The PDK used here is ASAP7 with modified .lib files: the timing, capacitance and power values were changed, while the .lef, .gds and wire RC files are unchanged. All results below are for the modified .lib, and differ from what the original PDK gives.

<file path="src/rtl/move_sequencer.sv">
// move_sequencer: unpacks 15-code move batches into a FIFO and issues them
// one at a time to a motor driver, with a settle gap after every move.
//
// Ports:
//   clock, reset_n          : clock, async active-low reset
//   enable                  : permits batch requests upstream
//   moves[59:0], new_moves  : packed batch (nibble 14 first) + strobe
//   send_setup_moves        : one-cycle batch request
//   move_out, move_valid    : current move, held until move_done
//   move_done               : completion pulse from motor driver
//   busy, moves_executed    : activity flag, wrapping completed-move count
//   error                   : sticky, a batch was dropped
module move_sequencer #(
  parameter int FIFO_DEPTH    = 16,
  parameter int SETTLE_CYCLES = 1000
) (
  input  logic        clock,
  input  logic        reset_n,
  input  logic        enable,
  input  logic [59:0] moves,
  input  logic        new_moves,
  output logic        send_setup_moves,
  output logic [3:0]  move_out,
  output logic        move_valid,
  input  logic        move_done,
  output logic        busy,
  output logic [7:0]  moves_executed,
  output logic        error
);

  localparam int AW = $clog2(FIFO_DEPTH);
  localparam int SW = (SETTLE_CYCLES > 1) ? $clog2(SETTLE_CYCLES) : 1;

  typedef enum logic [1:0] {
    S_IDLE,
    S_ISSUE,
    S_WAIT_DONE,
    S_SETTLE
  } state_t;

  // FIFO
  logic [3:0]  r_fifo [FIFO_DEPTH];
  logic [AW:0] r_wptr;
  logic [AW:0] r_rptr;
  logic        w_empty;
  logic        w_full;
  logic        w_push;
  logic        w_pop;
  logic [3:0]  w_head;

  // unpacker
  logic [59:0] r_shift;
  logic [3:0]  r_nib_cnt;
  logic        r_active;
  logic [3:0]  w_nib;
  logic        w_code_ok;
  logic        w_consume;
  logic        w_accept;

  // request / status
  logic        r_err;
  logic        r_req_out;
  logic        r_send;
  logic        r_started;
  logic        w_req;

  // executor
  state_t      r_state;
  state_t      w_state_nx;
  logic [3:0]  r_move_out;
  logic [3:0]  w_move_nx;
  logic        r_valid;
  logic        w_valid_nx;
  logic [7:0]  r_count;
  logic [7:0]  w_count_nx;
  logic [SW-1:0] r_settle;
  logic [SW-1:0] w_settle_nx;

  assign w_empty = (r_wptr == r_rptr);
  assign w_full  = (r_wptr[AW] != r_rptr[AW]) &&
                   (r_wptr[AW-1:0] == r_rptr[AW-1:0]);
  assign w_head  = r_fifo[r_rptr[AW-1:0]];

  assign w_nib     = r_shift[59:56];
  assign w_code_ok = (w_nib >= 4'd2) && (w_nib <= 4'd13);
  // a full FIFO freezes the unpacker; the nibble stays at the head
  assign w_consume = r_active && !w_full;
  assign w_push    = w_consume && w_code_ok;
  assign w_accept  = new_moves && !r_active;

  // r_started delays the first request to the second edge after reset
  assign w_req = enable && w_empty && !r_active &&
                 (r_state == S_IDLE) && !r_req_out &&
                 r_started && !w_accept;

  always_ff @(posedge clock) begin
    if (w_push)
      r_fifo[r_wptr[AW-1:0]] <= w_nib;
  end

  always_ff @(posedge clock or negedge reset_n) begin
    if (!reset_n) begin
      r_wptr    <= '0;
      r_rptr    <= '0;
      r_shift   <= '0;
      r_nib_cnt <= '0;
      r_active  <= 1'b0;
      r_err     <= 1'b0;
      r_req_out <= 1'b0;
      r_send    <= 1'b0;
      r_started <= 1'b0;
    end else begin
      if (w_push)
        r_wptr <= r_wptr + 1'b1;
      if (w_pop)
        r_rptr <= r_rptr + 1'b1;

      if (w_accept) begin
        r_shift   <= moves;
        r_nib_cnt <= 4'd14;
        r_active  <= 1'b1;
      end else if (w_consume) begin
        r_shift <= {r_shift[55:0], 4'h0};
        if (r_nib_cnt == 4'd0)
          r_active <= 1'b0;
        else
          r_nib_cnt <= r_nib_cnt - 4'd1;
      end

      if (new_moves && r_active)
        r_err <= 1'b1;

      if (w_accept)
        r_req_out <= 1'b0;
      else if (w_req)
        r_req_out <= 1'b1;

      r_send    <= w_req;
      r_started <= 1'b1;
    end
  end

  always_ff @(posedge clock or negedge reset_n) begin
    if (!reset_n) begin
      r_state    <= S_IDLE;
      r_move_out <= '0;
      r_valid    <= 1'b0;
      r_count    <= '0;
      r_settle   <= '0;
    end else begin
      r_state    <= w_state_nx;
      r_move_out <= w_move_nx;
      r_valid    <= w_valid_nx;
      r_count    <= w_count_nx;
      r_settle   <= w_settle_nx;
    end
  end

  always_comb begin
    w_state_nx  = r_state;
    w_move_nx   = r_move_out;
    w_valid_nx  = r_valid;
    w_count_nx  = r_count;
    w_settle_nx = r_settle;
    w_pop       = 1'b0;
    unique case (r_state)
      S_IDLE: begin
        if (!w_empty)
          w_state_nx = S_ISSUE;
      end
      S_ISSUE: begin
        w_pop      = 1'b1;
        w_move_nx  = w_head;
        w_valid_nx = 1'b1;
        w_state_nx = S_WAIT_DONE;
      end
      S_WAIT_DONE: begin
        if (move_done) begin
          w_valid_nx  = 1'b0;
          w_count_nx  = r_count + 8'd1;
          w_settle_nx = SW'(SETTLE_CYCLES - 1);
          w_state_nx  = S_SETTLE;
        end
      end
      S_SETTLE: begin
        if (r_settle == '0)
          w_state_nx = S_IDLE;
        else
          w_settle_nx = r_settle - SW'(1);
      end
      default: w_state_nx = S_IDLE;
    endcase
  end

  assign send_setup_moves = r_send;
  assign move_out         = r_move_out;
  assign move_valid       = r_valid;
  assign moves_executed   = r_count;
  assign error            = r_err;
  assign busy = !w_empty || r_active || (r_state != S_IDLE);

endmodule

</file>
<file path="config.mk">
export PLATFORM = asap7
export DESIGN_NAME = move_sequencer
export DESIGN_NICKNAME = d
export VERILOG_FILES = /design/src/rtl/move_sequencer.sv
export SDC_FILE = /design/constraint.sdc
export NUM_CORES = 1
export LEC_CHECK = 0
export ABC_AREA = 1
export BC_NLDM_LIB_FILES = /design/modified/asap7sc7p5t_AO_RVT_FF_nldm_211120.lib /design/modified/asap7sc7p5t_INVBUF_RVT_FF_nldm_220122.lib /design/modified/asap7sc7p5t_OA_RVT_FF_nldm_211120.lib /design/modified/asap7sc7p5t_SIMPLE_RVT_FF_nldm_211120.lib /design/modified/asap7sc7p5t_SEQ_RVT_FF_nldm_220123.lib
export BUFFER_PORTS_ARGS = -buffer_cell BUFx4_ASAP7_75t_R
export CAP_MARGIN = 20
export CORE_MARGIN = 3
export CORE_UTILIZATION = 55
export CORNER = BC
export CTS_BUF_LIST = BUFx4_ASAP7_75t_R
export CTS_CLUSTER_DIAMETER = 20
export DETAILED_ROUTE_END_ITERATION = 6
export GPL_TIMING_DRIVEN = 0
export HOLD_SLACK_MARGIN = 8.0
export PLACE_DENSITY = 0.8
export SLEW_MARGIN = 20
export SYNTH_ARGS = -nofsm -noshare
export SYNTH_HDL_FRONTEND = slang
export SYNTH_SLANG_ARGS = --single-unit
</file>
<file path="constraint.sdc">
# times in ps, capacitances in fF
create_clock -name clock -period 420 [get_ports clock]
set_input_delay 42 -clock clock [delete_from_list [all_inputs] [get_ports clock]]
set_output_delay 42 -clock clock [all_outputs]
set_load 1 [all_outputs]
</file>
<file path="asap7_excerpts/config.mk">
# Some lines of asap7/config.mk
# The design's config.mk overrides what is set with ?=.
export DONT_USE_CELLS          = *x1p*_ASAP7* *xp*_ASAP7*
export DONT_USE_CELLS          += SDF* ICG*
export PLACE_DENSITY ?= 0.60
export MIN_ROUTING_LAYER       ?= M2
export MIN_CLK_ROUTING_LAYER   ?= M4
export MAX_ROUTING_LAYER       ?= M7
</file>
<file path="asap7_excerpts/tech.lef">
# Some lines of asap7/lef/asap7_tech_1x_201209.lef
LAYER M2
  TYPE ROUTING ;
  DIRECTION HORIZONTAL ;
  WIDTH 0.018 ;
  PITCH 0.045 0.036 ;
END M2
LAYER M3
  TYPE ROUTING ;
  DIRECTION VERTICAL ;
  PITCH 0.036 ;
  WIDTH 0.018 ;
END M3
LAYER M4
  TYPE ROUTING ;
  DIRECTION HORIZONTAL ;
  PITCH 0.048 ;
  WIDTH 0.024 ;
END M4
LAYER M5
  TYPE ROUTING ;
  DIRECTION VERTICAL ;
  PITCH 0.048 ;
  WIDTH 0.024 ;
END M5
LAYER M6
  TYPE ROUTING ;
  DIRECTION HORIZONTAL ;
  PITCH 0.064 ;
  WIDTH 0.032 ;
END M6
LAYER M7
  TYPE ROUTING ;
  DIRECTION VERTICAL ;
  PITCH 0.064 ;
  WIDTH 0.032 ;
  TYPE ROUTING ;
  DIRECTION VERTICAL ;
END M7
# Some lines of asap7/lef/asap7sc7p5t_28_R_1x_220121a.lef
SITE asap7sc7p5t
  CLASS CORE ;
  SIZE 0.054 BY 0.270 ;
END asap7sc7p5t
</file>
<file path="asap7_excerpts/setRC.tcl">
# Some lines of asap7/setRC.tcl
# kohm/um and fF/um, for estimates until the routed wires are extracted.
set_layer_rc -layer M2 -resistance 4.62311E-02 -capacitance 1.84542E-01
set_layer_rc -layer M3 -resistance 3.63251E-02 -capacitance 1.53955E-01
set_layer_rc -layer M4 -resistance 2.03083E-02 -capacitance 1.89434E-01
set_layer_rc -layer M5 -resistance 1.93005E-02 -capacitance 1.71593E-01
set_layer_rc -layer M6 -resistance 1.18619E-02 -capacitance 1.76146E-01
set_layer_rc -layer M7 -resistance 1.25311E-02 -capacitance 1.47030E-01
set_wire_rc -signal -resistance 3.23151E-02 -capacitance 1.73323E-01
set_wire_rc -clock -resistance 5.13971E-02 -capacitance 1.44549E-01
</file>
<file path="asap7_excerpts/modified/cells.lib">
/* modified .lib (not the original values) */
/* An excerpt, not the whole library; the values are the modified ones that the flow read. Cells:
   for some kinds of gate, the type with the most instances after synthesis (run 1). Some cells of
   the worst setup path after layout (run 1) are included. Delay tables are given for some arcs of
   that path, cut to the rows and columns near its slews and loads. Further tables are examples,
   with their first few index points only. Units and nominal conditions, the same in each file, are
   given once. Everything else is left out. */
/* /design/modified/asap7sc7p5t_AO_RVT_FF_nldm_211120.lib (modified) */
library (asap7sc7p5t_AO_RVT_FF_nldm_211120) {
  delay_model : table_lookup;
  capacitive_load_unit (1,ff);
  leakage_power_unit : "1pW";
  time_unit : "1ps";
  voltage_unit : "1V";
  nom_voltage : 0.77;
  lu_table_template (delay_template_7x7_x1) {
    variable_1 : input_net_transition;
    variable_2 : total_output_net_capacitance;
  }
  cell (AO21x1_ASAP7_75t_R) {
    area : 0.08748;
    leakage_power () {
      value : 50.8494;
    }
    pin (Y) {
      direction : output;
      function : "(A1 * A2) + (B)";
      timing () {
        related_pin : "A1";
        timing_sense : positive_unate;
        timing_type : combinational;
        cell_rise (delay_template_7x7_x1) {
          index_1 ("5, 10, 20");
          index_2 ("0.72, 1.44, 2.88");
          values ( \
            "19.8119, 23.4667, 30.0131", \
            "21.2225, 24.8834, 31.4211", \
            "23.5582, 27.286, 33.8932" \
          );
        }
      }
    }
    pin (A1) {
      direction : input;
      capacitance : 0.818411;
    }
    pin (A2) {
      direction : input;
      capacitance : 0.837108;
    }
    pin (B) {
      direction : input;
      capacitance : 0.837491;
    }
  }
}
/* /design/modified/asap7sc7p5t_INVBUF_RVT_FF_nldm_220122.lib (modified) */
library (asap7sc7p5t_INVBUF_RVT_FF_nldm_211120) {
  lu_table_template (delay_template_7x7_x1) {
    variable_1 : input_net_transition;
    variable_2 : total_output_net_capacitance;
  }
  cell (BUFx2_ASAP7_75t_R) {
    area : 0.0729;
    leakage_power () {
      value : 40.0102;
    }
    pin (Y) {
      direction : output;
      function : "A";
      timing () {
        related_pin : "A";
        timing_sense : positive_unate;
        timing_type : combinational;
        cell_rise (delay_template_7x7_x1) {
          index_1 ("5, 10");
          index_2 ("1.44, 2.88, 5.76");
          values ( \
            "16.4262, 19.3866, 24.636", \
            "18.4, 21.3528, 26.6054" \
          );
        }
      }
    }
    pin (A) {
      direction : input;
      capacitance : 0.859793;
    }
  }
  cell (INVx1_ASAP7_75t_R) {
    area : 0.04374;
    leakage_power () {
      value : 30.0069;
    }
    pin (Y) {
      direction : output;
      function : "!A";
    }
    pin (A) {
      direction : input;
      capacitance : 0.998225;
    }
  }
  cell (INVx3_ASAP7_75t_R) {
    area : 0.0729;
    pin (Y) {
      direction : output;
      function : "!A";
      timing () {
        related_pin : "A";
        timing_sense : negative_unate;
        timing_type : combinational;
        cell_rise (delay_template_7x7_x1) {
          index_1 ("40, 80");
          index_2 ("5.76, 11.52, 23.04");
          values ( \
            "33.143, 46.9002, 67.9955", \
            "44.5818, 62.578, 90.7704" \
          );
        }
      }
    }
    pin (A) {
      direction : input;
      capacitance : 2.8608;
    }
  }
}
/* /design/modified/asap7sc7p5t_OA_RVT_FF_nldm_211120.lib (modified) */
library (asap7sc7p5t_OA_RVT_FF_nldm_211120) {
  lu_table_template (delay_template_7x7_x1) {
    variable_1 : input_net_transition;
    variable_2 : total_output_net_capacitance;
  }
  power_lut_template (power_template_7x7_x1) {
    variable_1 : input_transition_time;
    variable_2 : total_output_net_capacitance;
  }
  cell (OAI21x1_ASAP7_75t_R) {
    area : 0.11664;
    leakage_power () {
      value : 49.4503;
    }
    pin (Y) {
      direction : output;
      function : "(!A1 * !A2) + (!B)";
      timing () {
        related_pin : "A1";
        timing_sense : negative_unate;
        timing_type : combinational;
        cell_rise (delay_template_7x7_x1) {
          index_1 ("5, 10, 20");
          index_2 ("0.72, 1.44, 2.88");
          values ( \
            "10.3688, 12.9745, 18.0159", \
            "12.4161, 14.9809, 20.0378", \
            "15.833, 19.0053, 24.4222" \
          );
        }
      }
      internal_power () {
        related_pin : "B";
        when : "(!A1 * A2)";
        rise_power (power_template_7x7_x1) {
          index_1 ("5, 10");
          index_2 ("0.72, 1.44, 2.88");
          values ( \
            "0.385565, 0.39302, 0.403389", \
            "0.376633, 0.381131, 0.390637" \
          );
        }
      }
    }
    pin (A1) {
      direction : input;
      capacitance : 1.33835;
    }
    pin (A2) {
      direction : input;
      capacitance : 1.16523;
    }
    pin (B) {
      direction : input;
      capacitance : 1.4892;
    }
  }
}
/* /design/modified/asap7sc7p5t_SIMPLE_RVT_FF_nldm_211120.lib (modified) */
library (asap7sc7p5t_SIMPLE_RVT_FF_nldm_250407) {
  lu_table_template (delay_template_7x7) {
    variable_1 : input_net_transition;
    variable_2 : total_output_net_capacitance;
  }
  power_lut_template (power_template_7x7) {
    variable_1 : input_transition_time;
    variable_2 : total_output_net_capacitance;
  }
  cell (AND2x2_ASAP7_75t_R) {
    area : 0.08748;
    cell_leakage_power : 42.9531;
    leakage_power () {
      value : 42.9531;
    }
    pin (Y) {
      direction : output;
      function : "(A * B)";
    }
    pin (A) {
      direction : input;
      capacitance : 0.831325;
    }
    pin (B) {
      direction : input;
      capacitance : 0.848206;
    }
  }
  cell (AND3x1_ASAP7_75t_R) {
    area : 0.08748;
    pin (Y) {
      direction : output;
      function : "(A * B * C)";
      timing () {
        related_pin : "A";
        timing_sense : positive_unate;
        timing_type : combinational;
        cell_rise (delay_template_7x7) {
          index_1 ("40, 80, 160");
          index_2 ("1.44, 2.88, 5.76");
          values ( \
            "48.934, 57.5749, 73.0047", \
            "58.1224, 66.6722, 82.0542", \
            "71.2254, 79.9455, 95.3051" \
          );
        }
      }
    }
    pin (A) {
      direction : input;
      capacitance : 0.960383;
    }
    pin (B) {
      direction : input;
      capacitance : 0.900297;
    }
    pin (C) {
      direction : input;
      capacitance : 0.948763;
    }
  }
  cell (NAND2x1_ASAP7_75t_R) {
    area : 0.08748;
    cell_leakage_power : 42.3532;
    leakage_power () {
      value : 42.3532;
    }
    pin (Y) {
      direction : output;
      function : "(!A) + (!B)";
      timing () {
        related_pin : "B";
        timing_sense : negative_unate;
        timing_type : combinational;
        cell_fall (delay_template_7x7) {
          index_1 ("40, 80");
          index_2 ("1.44, 2.88, 5.76, 11.52");
          values ( \
            "22.223, 31.4768, 45.9172, 68.4111", \
            "26.6237, 39.0354, 58.3515, 87.6529" \
          );
        }
      }
      internal_power () {
        related_pin : "B";
        rise_power (power_template_7x7) {
          index_1 ("5, 10");
          index_2 ("0.72, 1.44, 2.88");
          values ( \
            "0.32115, 0.351121, 0.378543", \
            "0.292908, 0.318911, 0.349155" \
          );
        }
      }
    }
    pin (A) {
      direction : input;
      capacitance : 1.24083;
    }
    pin (B) {
      direction : input;
      capacitance : 1.24263;
    }
  }
  cell (NOR2x1_ASAP7_75t_R) {
    area : 0.08748;
    cell_leakage_power : 22.4777;
    leakage_power () {
      value : 22.4777;
    }
    pin (Y) {
      direction : output;
      function : "(!A * !B)";
      timing () {
        related_pin : "A";
        timing_sense : negative_unate;
        timing_type : combinational;
        cell_rise (delay_template_7x7) {
          index_1 ("5, 10, 20");
          index_2 ("0.72, 1.44, 2.88");
          values ( \
            "10.2966, 13.1634, 18.7704", \
            "12.1461, 15.1044, 20.7394", \
            "14.5289, 18.0559, 24.3174" \
          );
        }
      }
    }
    pin (A) {
      direction : input;
      capacitance : 1.56879;
    }
    pin (B) {
      direction : input;
      capacitance : 1.59003;
    }
  }
  cell (OR4x1_ASAP7_75t_R) {
    area : 0.10206;
    cell_leakage_power : 29.3647;
    leakage_power () {
      value : 29.3647;
    }
    pin (Y) {
      direction : output;
      function : "(A) + (B) + (C) + (D)";
      timing () {
        related_pin : "A";
        timing_sense : positive_unate;
        timing_type : combinational;
        cell_rise (delay_template_7x7) {
          index_1 ("5, 10, 20");
          index_2 ("0.72, 1.44");
          values ( \
            "14.0967, 17.0073", \
            "16.1109, 19.025", \
            "18.8874, 21.8596" \
          );
        }
      }
    }
    pin (A) {
      direction : input;
      capacitance : 0.729192;
    }
    pin (B) {
      direction : input;
      capacitance : 0.681146;
    }
    pin (C) {
      direction : input;
      capacitance : 0.679691;
    }
    pin (D) {
      direction : input;
      capacitance : 0.699792;
    }
  }
  cell (TIEHIx1_ASAP7_75t_R) {
    area : 0.04374;
    cell_leakage_power : 0.544853;
    leakage_power () {
      value : 0.544853;
    }
    pin (H) {
      direction : output;
      function : "1";
    }
  }
  cell (XOR2x2_ASAP7_75t_R) {
    area : 0.16038;
    cell_leakage_power : 72.5512;
    leakage_power () {
      value : 72.5512;
    }
    pin (Y) {
      direction : output;
      function : "(A * !B) + (!A * B)";
      timing () {
        related_pin : "A";
        timing_sense : non_unate;
        timing_type : combinational;
        cell_rise (delay_template_7x7) {
          index_1 ("20, 40");
          index_2 ("1.44, 2.88, 5.76");
          values ( \
            "45.1897, 49.5082, 56.8447", \
            "51.4773, 55.7616, 63.0793" \
          );
        }
      }
    }
    pin (A) {
      direction : input;
      capacitance : 1.22487;
    }
    pin (B) {
      direction : input;
      capacitance : 1.33054;
    }
  }
}
/* /design/modified/asap7sc7p5t_SEQ_RVT_FF_nldm_220123.lib (modified) */
library (asap7sc7p5t_SEQ_RVT_FF_nldm_220123) {
  lu_table_template (delay_template_7x7) {
    variable_1 : input_net_transition;
    variable_2 : total_output_net_capacitance;
  }
  power_lut_template (passive_power_template_7x1) {
    variable_1 : input_transition_time;
  }
  cell (DFFASRHQNx1_ASAP7_75t_R) {
    area : 0.37908;
    leakage_power () {
      value : 112.496;
    }
    pin (QN) {
      direction : output;
      function : "IQN";
      timing () {
        related_pin : "CLK";
        timing_sense : non_unate;
        timing_type : rising_edge;
        cell_fall (delay_template_7x7) {
          index_1 ("10, 20, 40");
          index_2 ("2.88, 5.76, 11.52");
          values ( \
            "73.4076, 88.0458, 111.659", \
            "77.6706, 92.3096, 115.919", \
            "83.9598, 98.6106, 122.234" \
          );
        }
      }
    }
    pin (CLK) {
      direction : input;
      capacitance : 0.593719;
      internal_power () {
        when : "(!D * !RESETN * !SETN * !QN)";
        rise_power (passive_power_template_7x1) {
          index_1 ("5, 10, 20");
          values ( \
            "0.36795, 0.362626, 0.357469" \
          );
        }
      }
    }
    pin (D) {
      direction : input;
      capacitance : 0.735646;
    }
    pin (RESETN) {
      direction : input;
      capacitance : 0.947433;
    }
    pin (SETN) {
      direction : input;
      capacitance : 1.37406;
    }
    ff (IQN,IQNN) {
      clear : "!SETN";
      clocked_on : "CLK";
      next_state : "!D";
      preset : "!RESETN";
    }
  }
}
</file>
(results with the modified .lib)
Cells and area after synthesis (run 1), for the excerpt's cell types --
Cells by type:
- OAI21x1 | count 218, total area 25.428 µm²
- INVx1 | count 112, total area 4.899 µm²
- DFFASRHQNx1 | count 104, total area 39.424 µm²
- NAND2x1 | count 78, total area 6.823 µm²
- AO21x1 | count 38, total area 3.324 µm²
- NOR2x1 | count 34, total area 2.974 µm²
- BUFx2 | count 34, total area 2.479 µm²
- OR4x1 | count 18, total area 1.837 µm²
- XOR2x2 | count 15, total area 2.406 µm²
- AND2x2 | count 10, total area 0.875 µm²
- AND3x1 | count 9, total area 0.787 µm²
- INVx3 | count 2, total area 0.146 µm²
- TIEHIx1 | count 1, total area 0.044 µm²
- types not in the excerpt (21) | count 231, total area 37.121 µm²
- total | count 904, total area 128.566 µm²

Worst setup path after layout (run 1), arc by arc --
Extracted parasitics: loads include the wires, and delays are computed at the effective capacitance, not at the whole load.
Launch: path kind register to register, clock arrival at the launching flip-flop 83.2 ps
Arc by arc:
- DFFASRHQNx1 | arc CLK -> QN, transitions rise -> fall, wire delay to the input 0.0 ps, input transition 30.1 ps, fanout 3, load 5.48 fF, arc delay 93.8 ps
- INVx3 | arc A -> Y, transitions fall -> rise, wire delay to the input 0.4 ps, input transition 61.5 ps, fanout 8, load 10.92 fF, arc delay 52.8 ps
- NAND2x1 | arc B -> Y, transitions rise -> fall, wire delay to the input 1.0 ps, input transition 71.3 ps, fanout 4, load 6.75 fF, arc delay 60.1 ps
- INVx2 | arc A -> Y, transitions fall -> rise, wire delay to the input 0.7 ps, input transition 85.2 ps, fanout 4, load 5.68 fF, arc delay 54.6 ps
- AND3x1 | arc A -> Y, transitions rise -> rise, wire delay to the input 0.3 ps, input transition 68.4 ps, fanout 2, load 2.86 fF, arc delay 63.7 ps
- NAND2x1 | arc B -> Y, transitions rise -> fall, wire delay to the input 0.4 ps, input transition 44.2 ps, fanout 1, load 1.46 fF, arc delay 22.8 ps
- XOR2x2 | arc A -> Y, transitions fall -> rise, wire delay to the input 0.2 ps, input transition 31.8 ps, fanout 1, load 0.82 fF, arc delay 47.0 ps
At the end point: arrival 481.1 ps, required time 487.9 ps, slack 6.8 ps

(results with the modified .lib)
==> impl_results.md, run 1 <==
- Run status: finished, final reports clean
- Reg2Reg Setup Slack: 7 ps
- Starting Density: 0.569
- Synth cell types: 34
- Minimum clock period: between 400 and 500 ps
- CP arrival: 481 ps
- Skew final: 6.95 ps
- Flops & latches, synth: 168
- Mapped Avg Cell Area: roughly 0.14 um^2
- Unrepaired setup endpoints after global routing: false
- Vias: ~9000
- Final setup margin: 6.81 ps
- Setup tns final: 0 ps
- Critical path capture point type: flip-flop
- Post-synth ARST share: 0.619
- Hpwl dp: between 2000 and 2500 um
- RD Place Congestion: around 0.57
- Relative slew slack: 0.538
- Drt drc: 0
- Hold path start: moves[1]
- Top FF cell, synth: DFFASRHQNx1
- 1st-pass router iterations: 4
- Die span in y: 21.3 um
- Post-synthesis sequential area ratio: 0.452
- Total power: 0.00361 W
- Routed WL: about 2800 um
- Sink Count: 168
- P&R area growth vs syn: 19.7%
- Worst-Skew Late Latency: 85 ps
- FMAX: about 2.4 GHz
- Pleak: 43.9 nW
- Hold Crit Depth: 5
- Largest net degree at the start of global routing: 39
- Diodes inserted: 0
- Final setup viols: 0
- HP Class: primary input to flip-flop
- Slew Viols, Final: 0
- Cell Rows: between 50 and 60
- DIE WIDTH: 21.3 um
- Layout fillers: around 1200
- Cells after synthesis: 904
- Number of CTS-inserted buffers: 17
- Measured slew at the worst slew-check pin: 148 ps
- I/O pin count: between 80 and 90
- YS warnings: 1
- Reg2Reg Depth: 6
- Pwr Density: 23500 nW/um^2
- Worst hold endpoint: r_shift[1]$_DFFE_PN0P_
- RR Startpoint: r_state[0]$_DFFE_PN0P_
- Worst EP required: 488 ps
- Total GRT Usage: 0.0735
- PortBufs: 80
- CTS root buf: BUFx4
- First-pass GRT wire length: between 4000 and 5000 um
- Maximum fanout along the worst path: 8
- Core area: between 200 and 250 um^2
- Routed vias/inst: 6.95
- Routed len/inst: between 2 and 2.5 um
- Dpl ws: -5.68 ps
- Final Cycle Share: 0.984
- Final hold viol count: 0
- CTS tree: done
- Final #Nets: 1249
- Max-Cap Viols: 0
- Critical path class: flip-flop to flip-flop
- Die area: 453 um^2
- Peak VDD IR: between 0.008 and 0.009 V
- Clock-pin transition on the worst setup and hold timing paths: about 32 ps
- Mapped Area: 129 um^2
- Initial drt markers: 182
- RR Endpoint: r_rptr[4]$_DFFE_PN0P_
- CP startpoint kind: flip-flop
- Vias in the first global route: 8495
- Maximum clock path buffer count: 2
- H-tree depth: 4
- Final ANT Viol Nets: 0
- Grt ovf: 0
- Share of cells above drive strength 1: 0.313
## power by group
group	internal (W)	leakage, nW	switching (W)
combinational	0.000692	29.5	0.00128
clock	0.000106	1.44	0.000284
sequential	0.00105	13.0	0.000189
total	0.00185	43.9	0.00176
## cell type report
type | count | area, um^2 | share of cell area
buffer | 51 | 4.11 | 0.0267
clock buffer | 17 | 1.74 | 0.0113
clock inverter | 15 | 1.25 | 0.00815
inverter | 115 | 5.13 | 0.0333
multi-input combinational | 569 | 61.3 | 0.398
sequential | 168 | 58.1 | 0.377
tap | 110 | 3.21 | 0.0208
tie | 105 | 4.59 | 0.0298
timing repair buffer | 157 | 14.5 | 0.0943
## kinds of logic after synthesis
logic type | synth area share
AOI/OAI and AO/OA | 0.331
and+or+nand+nor | 0.120
DFF | 0.452
buffers and inverters | 0.0717
xor gates and xnor gates | 0.0249
other | 0.000340
## registers in the layout, summed over array words and instances, names as in the netlist
signal	cells
r_req_out	1
r_shift	60
send_setup_moves	1
r_started	1
r_rptr	5
error	1
r_active	1
move_valid	1
r_nib_cnt	4
move_out	4
r_state	2
r_settle	10
r_wptr	5
moves_executed	8
r_fifo	64
## worst max-delay path by stage
stage | from | endpoint | cells after the start
floorplan | r_state[0]$_DFFE_PN0P_ | r_rptr[4]$_DFFE_PN0P_ | 6
global placement | r_state[0]$_DFFE_PN0P_ | r_rptr[4]$_DFFE_PN0P_ | 6
detailed placement | r_state[0]$_DFFE_PN0P_ | r_rptr[4]$_DFFE_PN0P_ | 6
CTS | r_state[0]$_DFFE_PN0P_ | r_rptr[4]$_DFFE_PN0P_ | 6
global route | r_state[0]$_DFFE_PN0P_ | r_rptr[4]$_DFFE_PN0P_ | 6
finish | r_state[0]$_DFFE_PN0P_ | r_rptr[4]$_DFFE_PN0P_ | 6
## layer usage
layer  vias to the layer above  routed length [um]  global-route usage
M4                          57                 340              0.0337
M5                           0                  99              0.0212
M6                           0                   0                   0
M2                        5065                 908               0.151
M1                        3478                   -                   -
M7                           -                   0                   0
M3                         488                1410               0.152
## synth_stat cells, types with 5 or more instances
| library cell | count | area (um^2) |
|---|---|---|
| AOI21x1 | 10 | 1.17 |
| BUFx2 | 34 | 2.48 |
| NAND2x1 | 78 | 6.82 |
| OA21x2 | 87 | 8.88 |
| DFFHQNx1 | 64 | 18.7 |
| AND3x1 | 9 | 0.787 |
| BUFx3 | 14 | 1.22 |
| XNOR2x2 | 5 | 0.802 |
| DFFASRHQNx1 | 104 | 39.4 |
| AND2x2 | 10 | 0.875 |
| OR3x1 | 13 | 1.14 |
| OAI21x1 | 218 | 25.4 |
| OR4x1 | 18 | 1.84 |
| NOR2x1 | 34 | 2.97 |
| AO21x1 | 38 | 3.32 |
| XOR2x2 | 15 | 2.41 |
| OAI22x1 | 8 | 1.17 |
| INVx1 | 112 | 4.90 |
## cell usage in the layout (no fill, tap or decap), types with 9 or more instances in the layout
| cell | count |
|---|---|
| AND2x2 | 10 |
| AND3x1 | 9 |
| AO21x1 | 38 |
| AOI21x1 | 10 |
| BUFx2 | 109 |
| BUFx3 | 14 |
| BUFx4 | 97 |
| DFFASRHQNx1 | 104 |
| DFFHQNx1 | 64 |
| INVx1 | 111 |
| NAND2x1 | 77 |
| NOR2x1 | 34 |
| OA21x2 | 87 |
| OAI21x1 | 218 |
| OR3x1 | 13 |
| OR4x1 | 18 |
| TIEHIx1 | 105 |
| XOR2x2 | 15 |
## stage by stage
step            util  hold slack (ps)  std cells  area, um^2
3_3_place_gp   0.639             58.0       1198         144
3_5_place_dp   0.643             53.7       1200         145
2_1_floorplan      -             16.3       1008         133
5_1_grt        0.681             8.42       1307         154
6_report       0.681             11.7       1307         154
4_1_cts        0.680             8.32       1305         154
## critical path, cell delays in order, from the launching register on
cell and delay [ps]:
DFFASRHQNx1 94, INVx3 53, NAND2x1 60, INVx2 55, AND3x1 64, NAND2x1 23, XOR2x2 47
## timing repair
item                                    4_1_cts  5_1_grt
resized for setup                             2        1
hold buffers                                 73        2
setup buffers                                 0        0
endpoints found under the hold margin        96        2
endpoints found under the setup margin        5        2
pin swaps                                     0        0
Note: power is estimated with default switching activity, not from simulation.
==> run 2, diff against run 1 <==
--- a/config.mk
+++ b/config.mk
@@ -15,7 +15,6 @@
 export CTS_BUF_LIST = BUFx4_ASAP7_75t_R
 export CTS_CLUSTER_DIAMETER = 20
 export DETAILED_ROUTE_END_ITERATION = 6
-export GPL_TIMING_DRIVEN = 0
 export HOLD_SLACK_MARGIN = 8.0
 export PLACE_DENSITY = 0.8
 export SLEW_MARGIN = 20
(results with the modified .lib)
==> run 2 against run 1 <==
Global-route usage down 0.18 points. Wire length shrank 1.9%. Critical path depth is 2 higher. Power is 0.31% lower. Via count increased by 0.26%. First-iteration DRC count grew 38%.
==> impl_results.md, run 2 (synthesis gave the netlist of run 1 again) <==
- Die span in y: 21.3 um (unchanged)
- 1st-pass router iterations: 4 (unchanged)
- Grt ovf: 0 (unchanged)
- Diodes inserted: 0 (unchanged)
- Measured slew at the worst slew-check pin: 148 ps (-0.0141 ps)
- Drt drc: 0 (unchanged)
- Starting Density: 0.569 (unchanged)
- Pwr Density: 23300 nW/um^2 (-0.66%)
- Post_cts resized: 0 (-2)
- Number of CTS-inserted buffers: 17 (unchanged)
- Layout fillers: 1161 (unchanged)
- Critical path class: flip-flop to flip-flop
- Setup tns final: 0 ps (unchanged)
- Final hold viol count: 0 (unchanged)
- Final #Nets: 1247 (-0.16%)
- Vias: 9112 (+0.26%)
- Total GRT Usage: 0.0718 (-0.00176)
- Routed len/inst: 2.07 um (-1.8%)
- Critical path capture point type: flip-flop
- Design area: 154 um^2 (+0.36%)
- Maximum fanout along the worst path: 8 (unchanged)
- Share of cells above drive strength 1: 0.310 (-0.00282)
- Worst-Skew Late Latency: 87 ps (+2 ps)
- CTS root buf: BUFx4
- Die area: 453 um^2 (unchanged)
- P&R area growth vs syn: 20.1%
- HP Class: primary input to flip-flop
- Final ANT Viol Nets: 0 (unchanged)
- Largest net degree at the start of global routing: 89 (+130%)
- Sink Count: 168 (unchanged)
- Clock-pin transition on the worst setup and hold timing paths: 34 ps (+2 ps)
- First-pass GRT wire length: 4280 um (-1.8%)
- PortBufs: 80 (unchanged)
- Commonest non-fill, non-tap cells in the layout: OAI21x1 (218), INVx1 (112), TIEHIx1 (105)
- Routed vias/inst: 6.98 (+0.42%)
- Hpwl dp: 1910 um (-8.5%)
- RD Place Congestion: 0.555 (-3.0%)
- Worst EP required: 485 ps (-3 ps)
- Finished Core Util: 0.683 (+0.00245)
- Max-Cap Viols: 0 (unchanged)
- Initial drt markers: 252 (+38%)
- Maximum clock path buffer count: 2 (unchanged)
- FMAX: 2.47 GHz (+2.2%)
- Routed WL: 2710 um (-1.9%)
- Slew Viols, Final: 0 (unchanged)
- Peak VDD IR: 0.00892 V (+1.6%)
- CP arrival: 469 ps (-12 ps)
- Relative slew slack: 0.538 (about the same)
- H-tree depth: 4 (unchanged)
- Pleak: 44.3 nW (+0.75%)
- Cell Rows: 55 (unchanged)
- Skew final: 8.60 ps (+1.64 ps)
- Vias in the first global route: 8371 (-1.5%)
- Cell Area, Placed: 144 um^2 (-1.1%)
- Core area: 226 um^2 (unchanged)
- Minimum clock period: 404 ps (-9.00 ps)
- CTS tree: done
- Commonest non-fill, non-tap cell in the layout: OAI21x1
- Number of flip-flops in the largest register: 64 (unchanged)
- Unrepaired setup endpoints after global routing: false
- Final Cycle Share: 0.962 (-0.0214)
- CP startpoint kind: flip-flop
- I/O pin count: 81 (unchanged)
- Run status: finished, final reports clean
- DIE WIDTH: 21.3 um (unchanged)
- Final setup viols: 0 (unchanged)
-- run 2: metrics by stage --
step / setup WS, ps / power [W] / cells / hold WS, ps
after global placement: 26.6 / 0.00316 / 1182 / 57.8
after global routing: 3.95 / 0.00371 / 1305 / 8.03
final: 15.8 / 0.00360 / 1305 / 10.1
after detailed placement: 19.7 / 0.00318 / 1182 / 58.4
after floorplan: 28.5 / 0.00294 / 1008 / 16.3
after CTS: 8.94 / 0.00358 / 1290 / 9.59
-- run 2: routing by layer --
metal	part of all wire	wire length [um]	GRT usage
M2	0.34	920	0.153
M3	0.51	1380	0.146
M4	0.11	310	0.0295
M5	0.035	96	0.0213
M6	0	0	0
M7	0	0	0
-- run 2: path summary, 6_finish.rpt --
kind / from / to / slack (ps) / cells past startpoint
hold reg to reg: r_shift[2]$_DFFE_PN0P_ / r_shift[2]$_DFFE_PN0P_ / 58 / 1
setup / recovery: r_rptr[0]$_DFFE_PN0P_ / r_fifo[3][2]$_DFFE_PP_ / 16 / 8
min in group asynchronous: reset_n / r_shift[43]$_DFFE_PN0P_ / 27 / 6
max in group asynchronous: reset_n / r_rptr[0]$_DFFE_PN0P_ / 306 / 7
hold / removal: moves[37] / r_shift[37]$_DFFE_PN0P_ / 10 / 5
setup reg to reg: r_rptr[0]$_DFFE_PN0P_ / r_fifo[3][2]$_DFFE_PP_ / 16 / 8
-- run 2: worst max-delay path: stages (launching register included) --
cell and delay, ps:
DFFASRHQNx1 93, AND2x2 54, OAI21x1 23, OR2x2 35, OAI21x1 27, BUFx3 43
NOR2x2 34, NAND2x1 46, OAI21x1 22
-- run 2: timing repair --
item                                    in CTS  in global routing
hold buffers                                76                  9
endpoints found under the setup margin       0                 34
endpoints found under the hold margin      158                 13
setup buffers                                0                  4
-- run 2: layout make-up --
cell class | count | area [um^2] | share of cell area
repair buffers | 206 | 18.9 | 0.122
flip-flops and latches | 168 | 58.1 | 0.376
inverters | 115 | 5.10 | 0.0330
clock inverters | 15 | 1.57 | 0.0102
multi-input cells | 569 | 61.3 | 0.397
well taps | 110 | 3.21 | 0.0208
clock buffers | 17 | 1.74 | 0.0112
tie cells | 105 | 4.59 | 0.0297
-- run 2: power breakdown --
| group | internal [W] | total [W] | switching [W] |
|---|---|---|---|
| registers | 0.00105 | 0.00127 | 0.000211 |
| clock network | 0.000111 | 0.000406 | 0.000295 |
| logic | 0.000687 | 0.00193 | 0.00124 |
| total | 0.00185 | 0.00360 | 0.00175 |
==> run 3, diff against run 2 <==
--- a/config.mk
+++ b/config.mk
@@ -7,7 +7,7 @@
 export LEC_CHECK = 0
 export ABC_AREA = 1
 export BC_NLDM_LIB_FILES = /design/modified/asap7sc7p5t_AO_RVT_FF_nldm_211120.lib /design/modified/asap7sc7p5t_INVBUF_RVT_FF_nldm_220122.lib /design/modified/asap7sc7p5t_OA_RVT_FF_nldm_211120.lib /design/modified/asap7sc7p5t_SIMPLE_RVT_FF_nldm_211120.lib /design/modified/asap7sc7p5t_SEQ_RVT_FF_nldm_220123.lib
-export BUFFER_PORTS_ARGS = -buffer_cell BUFx4_ASAP7_75t_R
+export BUFFER_PORTS_ARGS = -buffer_cell BUFx2_ASAP7_75t_R
 export CAP_MARGIN = 20
 export CORE_MARGIN = 3
 export CORE_UTILIZATION = 55
@@ -17,6 +17,7 @@
 export DETAILED_ROUTE_END_ITERATION = 6
 export HOLD_SLACK_MARGIN = 8.0
 export PLACE_DENSITY = 0.8
+export SKIP_LAST_GASP = 1
 export SLEW_MARGIN = 20
 export SYNTH_ARGS = -nofsm -noshare
 export SYNTH_HDL_FRONTEND = slang
==> constraint.sdc (replaced) <==
# times in ps, capacitances in fF
create_clock -name clock -period 450 [get_ports clock]
set_input_delay 45 -clock clock [delete_from_list [all_inputs] [get_ports clock]]
set_output_delay 45 -clock clock [all_outputs]
set_load 1 [all_outputs]
(results with the modified .lib)
==> run 3 against run 2 <==
Count of clock-buffer cells in the layout unchanged. Power decreased by 7.8%. Sequential cell count unchanged. Maximum frequency decreased by 8.0%. Sequential share of layout area increased by 0.51 points. First-iteration DRC count increased by 6.0%. Critical path type unchanged. Critical endpoint is now r_shift[3]$_DFFE_PN0P_.
==> impl_results.md, run 3 (synthesis gave the netlist of run 1 again) <==
- Final hold viol count: 0 (unchanged)
- H-tree depth: 4 (unchanged)
- Register area: 58.1 um^2 (unchanged)
- Post-Place Cells: 1174 (-0.68%)
- Hpwl dp: 1920 um (+0.50%)
- FMAX: 2.28 GHz (-8.0%)
- Final ANT Viol Nets: 0 (unchanged)
- Final Cycle Share: 0.976 (+0.0136)
- Run status: finished, final reports clean
- Measured slew at the worst slew-check pin: 234 ps (+86.5 ps)
- Psw: 0.00162 W (-7.3%)
- Number of flip-flops in the largest register: 64 (unchanged)
- Share of cells above drive strength 1: 0.320 (+0.00911)
- CTS tree: done
- Max-Cap Viols: 0 (unchanged)
- Reg2Reg Depth: 7 (-1)
- Peak VDD IR: 0.00886 V (-0.72%)
- Comb pwr share: 0.529 (-0.007)
- Cell Rows: 55 (unchanged)
- CP arrival: 515 ps (+46 ps)
- Hold Crit Depth: 5 (unchanged)
- Layout fillers: 1114 (-4.0%)
- Worst-Skew Late Latency: 86 ps (about the same)
- Drt drc: 0 (unchanged)
- Commonest non-fill, non-tap cell in the layout: OAI21x1
- First-pass GRT wire length: 4350 um (+1.7%)
- Final #Nets: 1263 (+1.3%)
- Die area: 453 um^2 (unchanged)
- Multi-input gate area: 61.3 um^2 (unchanged)
- Hold slack: 11.1 ps (+0.942 ps)
- Post-CTS Setup Bufs: 0 (unchanged)
- Unrepaired setup endpoints after global routing: false
- I/O pin count: 81 (unchanged)
- Skew final: 8.92 ps (+0.325 ps)
- Non-filler cells in the finished layout: 1321 (+1.2%)
- Sink Count: 168 (unchanged)
- Internal power: 0.00170 W (-8.2%)
- PortBufs: 80 (unchanged)
- Initial drt markers: 267 (+6.0%)
- Clock power frac: 0.114 (about the same)
- CP startpoint kind: flip-flop
- Total GRT Usage: 0.0726 (+0.000872)
- Post_cts resized: 0 (unchanged)
- Starting Density: 0.569 (unchanged)
- Sequential share of power: 0.357 (+0.005)
- Slew Viols, Final: 0 (unchanged)
- Grt ovf: 0 (unchanged)
- Commonest non-fill, non-tap cells in the layout: OAI21x1 (218), BUFx2 (194), INVx1 (112)
- Routed len/inst: 2.08 um (+0.18%)
- Vias: 9238 (+1.4%)
- Maximum clock path buffer count: 2 (unchanged)
- CTS root buf: BUFx4
- Core area: 226 um^2 (unchanged)
- Design area: 152 um^2 (-1.3%)
- Pwr Density: 21800 nW/um^2 (-6.5%)
- Sw frac: 0.488 (+0.00250)
- Largest net degree at the start of global routing: 57 (-36%)
- Maximum fanout along the worst path: 50 (+42)
- Critical path capture point type: flip-flop
- RD Place Congestion: 0.600 (+8.1%)
- Routed vias/inst: 6.99 (+0.15%)
- Routed WL: 2740 um (+1.4%)
- Number of CTS-inserted buffers: 17 (unchanged)
- Die span in y: 21.3 um (unchanged)
- Diodes inserted: 0 (unchanged)
- Pleak: 42.7 nW (-3.5%)
- Final setup viols: 0 (unchanged)
- Final setup margin: 10.8 ps (-4.99 ps)
- Critical path class: flip-flop to flip-flop
- Minimum clock period: 439 ps (+35.0 ps)
- 1st-pass router iterations: 4 (unchanged)
- Vias in the first global route: 8538 (+2.0%)
- Worst EP required: 526 ps (+41 ps)
- HP Class: primary input to flip-flop
- Relative slew slack: 0.268 (-0.270)
- P&R area growth vs syn: 18.5%
- Dpl ws: 28.5 ps (+8.77 ps)
- Setup tns final: 0 ps (unchanged)
- Cell Area, Placed: 141 um^2 (-2.1%)
- DIE WIDTH: 21.3 um (unchanged)
- Clock-pin transition on the worst setup and hold timing paths: 32 ps (-3 ps)
## run 3: final timing paths
kind | from | endpoint | slack [ps]
worst max-delay path | r_rptr[1]$_DFFE_PN0P_ | r_shift[3]$_DFFE_PN0P_ | 11
worst min register to register | r_shift[2]$_DFFE_PN0P_ | r_shift[2]$_DFFE_PN0P_ | 58
worst min-delay path | moves[8] | r_shift[8]$_DFFE_PN0P_ | 11
max in group asynchronous | reset_n | moves_executed[4]$_DFFE_PN0P_ | 334
min in group asynchronous | reset_n | r_settle[2]$_DFFE_PN0P_ | 24
worst max register to register | r_rptr[1]$_DFFE_PN0P_ | r_shift[3]$_DFFE_PN0P_ | 11
## run 3: timing repair
item                                    4_1_cts  5_1_grt
hold buffers                                109        6
endpoints found under the hold margin       113        6
endpoints found under the setup margin        0        0
## run 3: through the flow
stage               power, W  utilization
floorplan            0.00275            -
global placement     0.00291        0.622
detailed placement   0.00294        0.622
CTS                  0.00331        0.672
global route         0.00342        0.674
finish               0.00332        0.674
## run 3: final cells by class
class | count | share of cell area
tap | 110 | 0.0210
sequential | 168 | 0.381
multi-input combinational | 569 | 0.402
clock inverter | 15 | 0.0102
inverter | 115 | 0.0335
clock buffer | 17 | 0.0114
timing repair buffer | 222 | 0.110
tie | 105 | 0.0301
## run 3: critical path, stage by stage (launching register included)
cell and delay, ps:
DFFASRHQNx1 104, AND2x4 57, OAI21x1 21, OR2x2 33, OAI21x1 54, NAND2x2 52, BUFx6f 56, OAI22x1 30
## run 3: per-layer routing
metal	up-vias	routed length [um]	global-route usage
M1	3506	-	-
M4	71	349	0.0337
M3	532	1380	0.147
M2	5129	914	0.153
M7	-	0	0
M6	0	0	0
M5	0	94	0.0198
## run 3: power by group through the flow
stage               sequential [W]  clock, W  combinational (W)
finish                     0.00119  0.000377            0.00176
global route               0.00120  0.000394            0.00183
CTS                        0.00118  0.000378            0.00175
detailed placement         0.00121         0            0.00173
global placement           0.00120         0            0.00171
floorplan                  0.00116         0            0.00159
